$ cat src/rtl/countdown_timer.sv
// H:M:S countdown timer with LOAD/START/PAUSE control and a one-cycle done pulse at 00:00:00.
// Define COUNTDOWN_AUTO_RELOAD_EN to reload the last accepted LOAD value on expiry and keep running.
module countdown_timer #(
    parameter int CLOCK_FREQ = 50000000
) (
    input  logic       CLK,
    input  logic       RST,
    input  logic       LOAD,
    input  logic [7:0] load_seconds,
    input  logic [7:0] load_minutes,
    input  logic [7:0] load_hours,
    input  logic       START,
    input  logic       PAUSE,
    output logic [7:0] seconds,
    output logic [7:0] minutes,
    output logic [7:0] hours,
    output logic       running,
    output logic       expired,
    output logic       done,
    output logic       load_err
);

    localparam int PW = (CLOCK_FREQ > 1) ? $clog2(CLOCK_FREQ) : 1;
    localparam logic [PW-1:0] PRESC_TC = PW'(CLOCK_FREQ - 1);

    localparam logic [1:0] S_IDLE    = 2'd0;
    localparam logic [1:0] S_RUN     = 2'd1;
    localparam logic [1:0] S_PAUSED  = 2'd2;
    localparam logic [1:0] S_EXPIRED = 2'd3;

    logic [1:0]    state;
    logic [PW-1:0] presc;
    logic          load_ok;
    logic          tick;
    logic [23:0]   dec_next;
    logic          at_zero;
    logic          time_nz;
    logic [23:0]   reload_hms;
    logic          reload_en;

    // Borrow chain: seconds first, then minutes, then hours; never goes below 00:00:00.
    function automatic logic [23:0] dec_hms(input logic [7:0] h, input logic [7:0] m,
                                            input logic [7:0] s);
        if (s != 8'd0)
            return {h, m, s - 8'd1};
        else if (m != 8'd0)
            return {h, m - 8'd1, 8'd59};
        else if (h != 8'd0)
            return {h - 8'd1, 8'd59, 8'd59};
        else
            return 24'd0;
    endfunction

    assign load_ok  = (load_seconds < 8'd60) && (load_minutes < 8'd60) && (load_hours < 8'd24);
    assign tick     = (state == S_RUN) && (presc == PRESC_TC);
    assign dec_next = dec_hms(hours, minutes, seconds);
    assign at_zero  = (dec_next == 24'd0);
    assign time_nz  = |{hours, minutes, seconds};
    assign running  = (state == S_RUN);
    assign expired  = (state == S_EXPIRED);

`ifdef COUNTDOWN_AUTO_RELOAD_EN
    always_ff @(posedge CLK) begin
        if (RST)
            reload_hms <= 24'd0;
        else if (LOAD && load_ok)
            reload_hms <= {load_hours, load_minutes, load_seconds};
    end
    assign reload_en = (reload_hms != 24'd0);
`else
    assign reload_hms = 24'd0;
    assign reload_en  = 1'b0;
`endif

    always_ff @(posedge CLK) begin
        if (RST) begin
            state    <= S_IDLE;
            presc    <= '0;
            seconds  <= 8'd0;
            minutes  <= 8'd0;
            hours    <= 8'd0;
            done     <= 1'b0;
            load_err <= 1'b0;
        end else begin
            done     <= 1'b0;
            load_err <= 1'b0;
            if (LOAD) begin
                // A rejected load freezes the whole timer for that cycle.
                if (load_ok) begin
                    {hours, minutes, seconds} <= {load_hours, load_minutes, load_seconds};
                    presc <= '0;
                    state <= S_IDLE;
                end else begin
                    load_err <= 1'b1;
                end
            end else begin
                case (state)
                    S_IDLE: begin
                        if (START && time_nz) begin
                            state <= S_RUN;
                            presc <= '0;
                        end
                    end
                    S_RUN: begin
                        // PAUSE beats a coincident tick; the prescaler stays at terminal count.
                        if (PAUSE) begin
                            state <= S_PAUSED;
                        end else if (tick) begin
                            presc <= '0;
                            if (at_zero && reload_en) begin
                                {hours, minutes, seconds} <= reload_hms;
                                done <= 1'b1;
                            end else begin
                                {hours, minutes, seconds} <= dec_next;
                                if (at_zero) begin
                                    done  <= 1'b1;
                                    state <= S_EXPIRED;
                                end
                            end
                        end else begin
                            presc <= presc + 1'b1;
                        end
                    end
                    S_PAUSED: begin
                        if (START)
                            state <= S_RUN;
                    end
                    default: begin
                    end
                endcase
            end
        end
    end

endmodule
$ cat config.mk
export PLATFORM = asap7
export DESIGN_NAME = countdown_timer
export DESIGN_NICKNAME = d
export VERILOG_FILES = /design/src/rtl/countdown_timer.sv
export SDC_FILE = /design/constraint.sdc
export NUM_CORES = 1
export LEC_CHECK = 0
export BUFFER_PORTS_ARGS = -buffer_cell BUFx3_ASAP7_75t_R
export CORE_UTILIZATION = 40
export CORNER = BC
export CTS_BUF_LIST = BUFx4_ASAP7_75t_R
export DETAILED_ROUTE_END_ITERATION = 12
export PLACE_DENSITY = 0.73
export SLEW_MARGIN = 20
export SYNTH_ARGS = -nofsm -noshare
export SYNTH_HDL_FRONTEND = slang
export SYNTH_SLANG_ARGS = --single-unit
$ cat constraint.sdc
# times in ps, capacitances in fF
create_clock -name CLK -period 355 [get_ports CLK]
set_input_delay 35.5 -clock CLK [delete_from_list [all_inputs] [get_ports CLK]]
set_output_delay 35.5 -clock CLK [all_outputs]
set_load 0.5 [all_outputs]
After elaboration in Yosys (flattened, before gate mapping):

Cells that the tools add are included.

* flip-flop bits (word level): 54
* output and inout port bits: 28

* mux-type cells: 34
* add/sub/neg operators: 4
* eq/ne operators: 11
* bitwise gates (word level): 3
* $lt $le $gt $ge: 3
* reduce and logical (&&, ||, !) cells: 19

Operators by type and width (count)
* $mux 26: 5
* $mux 8: 15
* $mux 24: 3
* $pmux 26 s2: 1
* $add 26x1->26 const B: 1
* $eq 26x26->1 const B: 1
* $logic_not 24->1: 1
* $reduce_bool 8->1: 3
* $reduce_or 24->1: 1
* $sub 8x1->8 const B: 3
* $lt 8x6->1 const B: 2
* $mux 2: 7
* $ne 3x3->1 const B: 3
* $lt 8x5->1 const B: 1
* $ne 4x3->1 const B: 2
* $reduce_and 4->1: 2
* $pmux 2 s3: 1
* $reduce_and 6->1: 1
* $reduce_or 5->1: 1
* $eq 2x2->1 const B: 2
* $logic_and 1x1->1: 4
* $reduce_bool 2->1: 2
* $reduce_bool 4->1: 1
* $not 1->1: 3
* 7 further kinds: 8

Logic depth before layout (Yosys ltp):

Gate-level depths: netlist of the first run.

* depth after elaboration: 10
* mapped depth: 10

Worst setup path before layout of the first run:

OpenSTA, ideal clock, no wires.

* kind: register to register
* start: register hours[0]
* end: register presc[21]
* stages on the path, launching flop included: 11
* setup time: 15.1 ps
* buffers on the path: 3
* data arrival time: 239.5 ps
* slack: 100.5 ps
* cells stage by stage: DFFHQNx1 -> AND4x1 -> BUFx8 -> AND2x2 -> AO21x1 -> AO21x1 -> BUFx3 -> AO21x1 -> BUFx6f -> OA211x2 -> OA21x2

* longest elaborated chain between the ends: 4

Ends and longest elaborated chain
* from (decl): line 16 `output logic [7:0] hours,`
* from (signal assigned): line 90 `{hours, minutes, seconds} <= {load_hours, load_minutes, load_seconds};`
* from (signal assigned): line 111 `{hours, minutes, seconds} <= reload_hms;`
* from (signal assigned): line 114 `{hours, minutes, seconds} <= dec_next;`
* $reduce_or 24->1: line 58 `assign time_nz = |{hours, minutes, seconds};`
* $logic_and 1x1->1: line 99 `if (START && time_nz) begin`
* $ne 3x3->1 (no line)
* $reduce_and 4->1 (no line)
* to (signal assigned): line 121 `presc <= presc + 1'b1;`
* to (decl): line 32 `logic [PW-1:0] presc;`

No other way between the ends.
A chain may end at the register's enable or synchronous reset.

Final worst setup path of the first run:

* start: register minutes[0]
* end: register presc[21]

* longest elaborated chain between the ends: 4

Ends and longest elaborated chain
* from (decl): line 15 `output logic [7:0] minutes,`
* from (signal assigned): line 90
* from (signal assigned): line 111
* from (signal assigned): line 114
* $reduce_or 24->1: line 58
* $logic_and 1x1->1: line 99
* $ne 3x3->1 (no line)
* $reduce_and 4->1 (no line)

No other way between the ends.

==> reports/metrics.cfg, run 1 <==
[cells_and_area]
diodes = 0
num-fill-cells = 701
layout.nets = 525
area_growth_syn_to_layout_pct = 10.3
final_area_um2 = 61.3
drive_gt1_frac = 0.362

[die]
pin_count = 57
initial_core_util = 0.408
die_h_um = 13.8
dieArea_um2 = 190
die_x_um = 13.8
core-area_um2 = 136
rows = 43

[critical_path]
critPathMostFrequentCell = AO21x1
path_buf_inv = 0
crit_chain = AND4x2 -> AND4x2 -> AO21x1 -> AO21x1 -> AO21x1 -> OA211x2 -> OA21x2
cp_max_fo = 12
cp.arrival_ps = 347
start_kind = flop
cp.required_ps = 394
cpLargestDelayFamily = compound AO/OA/AOI/OAI gates
end_kind = flop
cpPeakStageDelay_ps = 60
worst-setup-path-type = flop to flop
slowest_stage = DFFHQNx1

[run]
timing.max_cap.violations = 0

[timing]
rsz0062_at_grt = no
finalHoldViolCount = 0
setup_violations = 0
fin_crit_sh = 0.868
slew_violations = 0
clock-skew-final_ps = 4.27
fin_ws_ps = 46.7
relSlewSlack = 0.700
worst_pin_slew_ps = 95.9
max_freq_ghz = 3.24
min_period_ps = 308
tns_ps = 0

[cts]
cts_tree = done
cts.reportedPaths.clkPinSlew_ps = 24
clk_latency_ps = 47
clock_sinks = 54
htreeDepth = 2
cts_resized = 0
numCtsBuffers = 5
max-clock-path-buffers = 2
postCtsHoldBufs = 0
cts-root-buf = BUFx4
postCtsSetupRepairBufs = 0

[route]
vias_per_cell = 7.42
wire_per_inst_um = 2.10
drt_iter0_drc = 139
drt-total-wl_um = 1230
drc = 0
vias = 4323
ant_nets = 0
firstDrtPassIters = 3

[placement]
place_area_um2 = 60.3
hpwl_um = 946
numPortBuffers = 56
place_ws_ps = 49.1
gp_congestion = 0.543

[logic_synthesis]
syn_area_um2 = 55.5
synth_fp_nets = 486
syn_inst = 457
synth_cell_types = 38
synth-warning-count = 1
yosysSeqAreaShare = 0.284
synth_seq_cells = 54
syn_avg_cell_area_um2 = 0.122
ys.flop_type = DFFHQNx1
async_flop_share = 0

[min_path]
hold_path_class = input port to flop

[global_routing]
grt_max_degree = 23
gr-total-overflow = 0
grt_pass1_vias = 4177
grt_first_pass_wirelength_um = 1960
grt_usage = 0.0779

[power_and_ir_drop]
p_leak_nw = 42.6
ir_worst_vdd_v = 0.00225
p_per_area_nw_per_um2 = 6480

[status]
status = finished clean

[sequential cells by signal, indices dropped and copies added, names as in the netlist]
register	count
seconds	8
minutes	8
hours	8
load_err	1
state	2
done	1
presc	26
[report_power, final]
| part | switching (W) | total, W | internal, W |
|---|---|---|---|
| Clock | 0.0000790 | 0.000123 | 0.0000442 |
| Sequential | 0.00000111 | 0.000230 | 0.000228 |
| Combinational | 0.0000229 | 0.0000444 | 0.0000215 |
| Total | 0.000103 | 0.000397 | 0.000294 |
[synth_stat cells (all sizes together) (12+ instances only)]
library cell | number | area, µm²
INV | 52 | 2.27
AND4 | 34 | 3.63
OA211 | 20 | 2.33
AOI21 | 12 | 1.40
AND3 | 23 | 2.01
NOR2 | 14 | 1.22
AND2 | 20 | 1.75
OA21 | 27 | 2.76
OR2 | 16 | 1.43
DFFHQN | 54 | 15.7
OR3 | 24 | 2.10
BUF | 28 | 2.86
AO21 | 23 | 2.01
OAI21 | 13 | 1.52
NAND2 | 30 | 2.62
AND5 | 13 | 1.52
[cells in the final DEF (no fill, tap or decap)]
master    Yosys  final
OR4x1         8      8
OA31x2        2      2
NAND2x1      30     30
AO31x2        1      1
AO22x1        1      1
AND4x2       11     11
AO21x1       23     23
AO211x2       1      1
OA211x2      20     20
XOR2x2        1      1
DFFHQNx1     54     54
AND4x1       23     23
BUFx3         3     59
AND2x2       20     20
NAND3x1       4      4
OA21x2       27     27
OR3x1        24     24
AOI21x1      12     12
INVx2         0      1
INVx1        52     52
OAI21x1      13     13
NOR3x1        4      4
NOR2x1       14     14
AOI22x1       1      1
BUFx6f        8      1
INVx5         0      1
AO221x1       5      5
AND3x1       23     23
OR5x1         1      1
XNOR2x2      11     11
OA22x2        2      2
AO32x1        1      1
OAI22x1       1      1
AND5x1       13     13
OR2x2        15     15
BUFx4         0      6
AOI211x1     10     10
OR2x4         1      1
[final cells by class]
| class | instances | area [µm²] | share of cell area |
|---|---|---|---|
| timing repair buffer | 60 | 5.31 | 0.0866 |
| clock inverter | 2 | 0.160 | 0.00262 |
| clock buffer | 6 | 0.612 | 0.0100 |
| inverter | 52 | 2.27 | 0.0371 |
| sequential | 54 | 15.7 | 0.257 |
| multi-input combinational | 323 | 34.7 | 0.566 |
| tap | 86 | 2.51 | 0.0409 |
[routing by layer]
| metal | global-route usage | wire length, µm | vias up |
|---|---|---|---|
| M7 | 0 | 0 | - |
| M6 | 0 | 0 | 0 |
| M5 | 0.0220 | 44 | 0 |
| M4 | 0.0246 | 115 | 51 |
| M3 | 0.163 | 624 | 260 |
| M2 | 0.167 | 441 | 2292 |
| M1 | - | - | 1720 |
[per-stage QoR]
| step | total power, W | instances | utilization | hold slack (ps) |
|---|---|---|---|---|
| floorplan | 0.000271 | 457 | - | 43.9 |
| global placement | 0.000283 | 574 | 0.444 | 46.9 |
| detailed placement | 0.000283 | 574 | 0.444 | 46.5 |
| CTS | 0.000399 | 582 | 0.449 | 9.17 |
| global route | 0.000406 | 583 | 0.450 | 9.06 |
| finish | 0.000397 | 583 | 0.450 | 8.85 |
[logic make-up after synthesis]
family          synth area share
xor+xnor                  0.0347
buf+inv                   0.0924
flops                      0.284
simple gates               0.333
compound gates             0.256
[path summary, 6_finish.rpt]
check | startpoint | endpoint | slack [ps] | cells after the start
worst max-delay path | minutes[0] | presc[21] | 47 | 7
worst min-delay path | RST | seconds[2] | 9 | 2
worst max register to register | minutes[0] | presc[21] | 47 | 7
worst min register to register | presc[11] | presc[11] | 49 | 1
Note: power is estimated with default switching activity, not from simulation.
==> inputs of run 2 (changes only) <==
==> constraint.sdc (replaced) <==
# times in ps, capacitances in fF
create_clock -name CLK -period 355 [get_ports CLK]
set_input_delay 17.75 -clock CLK [delete_from_list [all_inputs] [get_ports CLK]]
set_output_delay 17.75 -clock CLK [all_outputs]
set_load 0.5 [all_outputs]
==> run 2 against run 1 <==
Against the previous run: register-to-register slack about the same; combinational power increased by 5.2%; largest cell class unchanged; routed wire length decreased by 2.3%; clock power about the same.
==> reports/metrics.cfg, run 2 (same netlist as run 1, synthesis figures left out) <==
[cts]
cts.reportedPaths.clkPinSlew_ps = 23  ; about the same
numCtsBuffers = 5  ; unchanged
cts-root-buf = BUFx4
postCtsSetupRepairBufs = 0  ; unchanged
clock_sinks = 54  ; unchanged
clk_latency_ps = 46  ; about the same
max-clock-path-buffers = 2  ; unchanged
cts_tree = done
htreeDepth = 2  ; unchanged

[route]
drt-total-wl_um = 1200  ; -2.3%
ant_nets = 0  ; unchanged
vias = 4401  ; +1.8%
firstDrtPassIters = 3  ; unchanged
vias_per_cell = 7.41  ; about the same
drc = 0  ; unchanged
wire_per_inst_um = 2.02  ; -4.1%
drt_iter0_drc = 175  ; +26%

[global_routing]
grt_usage = 0.0770  ; -0.000850
grt_max_degree = 37  ; +61%
grt_first_pass_wirelength_um = 1960  ; -0.36%
grt_pass1_vias = 4106  ; -1.7%
gr-total-overflow = 0  ; unchanged

[cells_and_area]
num-fill-cells = 666  ; -5.0%
final_cells = 594  ; +1.9%
largest_reg_flops = 26  ; unchanged
final_common_cell = BUFx3
area_growth_syn_to_layout_pct = 11.8
multiInputGateArea_um2 = 34.7  ; unchanged
seq_area_um2 = 15.7  ; unchanged
drive_gt1_frac = 0.376  ; +0.0138
regMostFlops = presc
final_area_um2 = 62.1  ; +1.3%
diodes = 0  ; unchanged
layout.nets = 536  ; +2.1%
layout_common_cells = BUFx3, DFFHQNx1, INVx1

[run]
timing.max_cap.violations = 0  ; unchanged

[timing]
setup_violations = 0  ; unchanged
tns_ps = 0  ; unchanged
holdWs_ps = 2.49  ; -6.36 ps
fin_crit_sh = 0.867  ; -0.000927
finalHoldViolCount = 0  ; unchanged
fin_ws_ps = 47.0  ; +0.329 ps
max_freq_ghz = 3.25  ; +0.11%
clock-skew-final_ps = 3.27  ; -0.999 ps
worst_pin_slew_ps = 91.3  ; -4.55 ps
relSlewSlack = 0.715  ; +0.0142
slew_violations = 0  ; unchanged
rsz0062_at_grt = no
min_period_ps = 308  ; -0.329 ps

[power_and_ir_drop]
ir_worst_vdd_v = 0.00249  ; +10%
p_leak_nw = 43.2  ; +1.3%
p_per_area_nw_per_um2 = 6420  ; -0.98%

[placement]
numPortBuffers = 56  ; unchanged
dp.cells = 574  ; unchanged
place_ws_ps = 50.7  ; +1.62 ps
place_area_um2 = 60.3  ; unchanged
gp_congestion = 0.541  ; -0.39%
hpwl_um = 915  ; -3.2%

[min_path]
hold_path_class = input port to flop

[die]
die_x_um = 13.8  ; unchanged
pin_count = 57  ; unchanged
die_h_um = 13.8  ; unchanged
initial_core_util = 0.408  ; unchanged
rows = 43  ; unchanged
dieArea_um2 = 190  ; unchanged
core-area_um2 = 136  ; unchanged

[critical_path]
cp.arrival_ps = 346  ; about the same
end_kind = flop
start_kind = flop
worst-setup-path-type = flop to flop
cp_max_fo = 12  ; unchanged
cp.required_ps = 393  ; about the same

[status]
status = finished clean

[run 2: changes by cell type in the layout (fill, tap and decap cells not counted)]
cell | previous run | this run
BUFx2 | 0 | 11
[run 2: area by class of cell]
class,count,share of cell area
multi-input combinational,323,0.558
sequential,54,0.254
timing repair buffer,71,0.0984
tap,86,0.0404
inverter,52,0.0366
clock buffer,6,0.00987
clock inverter,2,0.00258
[run 2: worst max-delay path, stage by stage (launching register included)]
cell      delay (ps)
DFFHQNx1          59
AND4x2            43
AND4x2            46
AO21x1            21
AO21x1            33
AO21x1            44
XOR2x2            35
AND2x2            14
[run 2: repair_timing]
action                    CTS  global route
hold endpoints to repair   15             0
hold buffers               11             0
resized for setup           0             0
[run 2: worst paths after layout]
check        slack (ps)  startpoint  depth (start not counted)         end
min                   2         RST                          3  minutes[4]
max reg2reg          47  minutes[0]                          7    presc[7]
max                  47  minutes[0]                          7    presc[7]
min reg2reg          48   presc[11]                          1   presc[11]
[run 2: metal layers]
| layer | track usage | up-vias | routed length, µm |
|---|---|---|---|
| M7 | 0 | - | 0 |
| M6 | 0 | 0 | 0 |
| M5 | 0.0149 | 0 | 28 |
| M4 | 0.0236 | 36 | 100 |
| M3 | 0.162 | 270 | 612 |
| M2 | 0.172 | 2353 | 456 |
| M1 | - | 1742 | - |
[run 2: stage by stage]
step | power [W] | util
after floorplan | 0.000271 | -
after global placement | 0.000283 | 0.444
after detailed placement | 0.000283 | 0.444
after CTS | 0.000401 | 0.455
after global routing | 0.000408 | 0.456
final | 0.000398 | 0.456
[run 2: where the power goes]
| part | internal, W | switching [W] |
|---|---|---|
| Sequential | 0.000228 | 0.00000112 |
| Combinational | 0.0000234 | 0.0000233 |
| Clock | 0.0000442 | 0.0000779 |
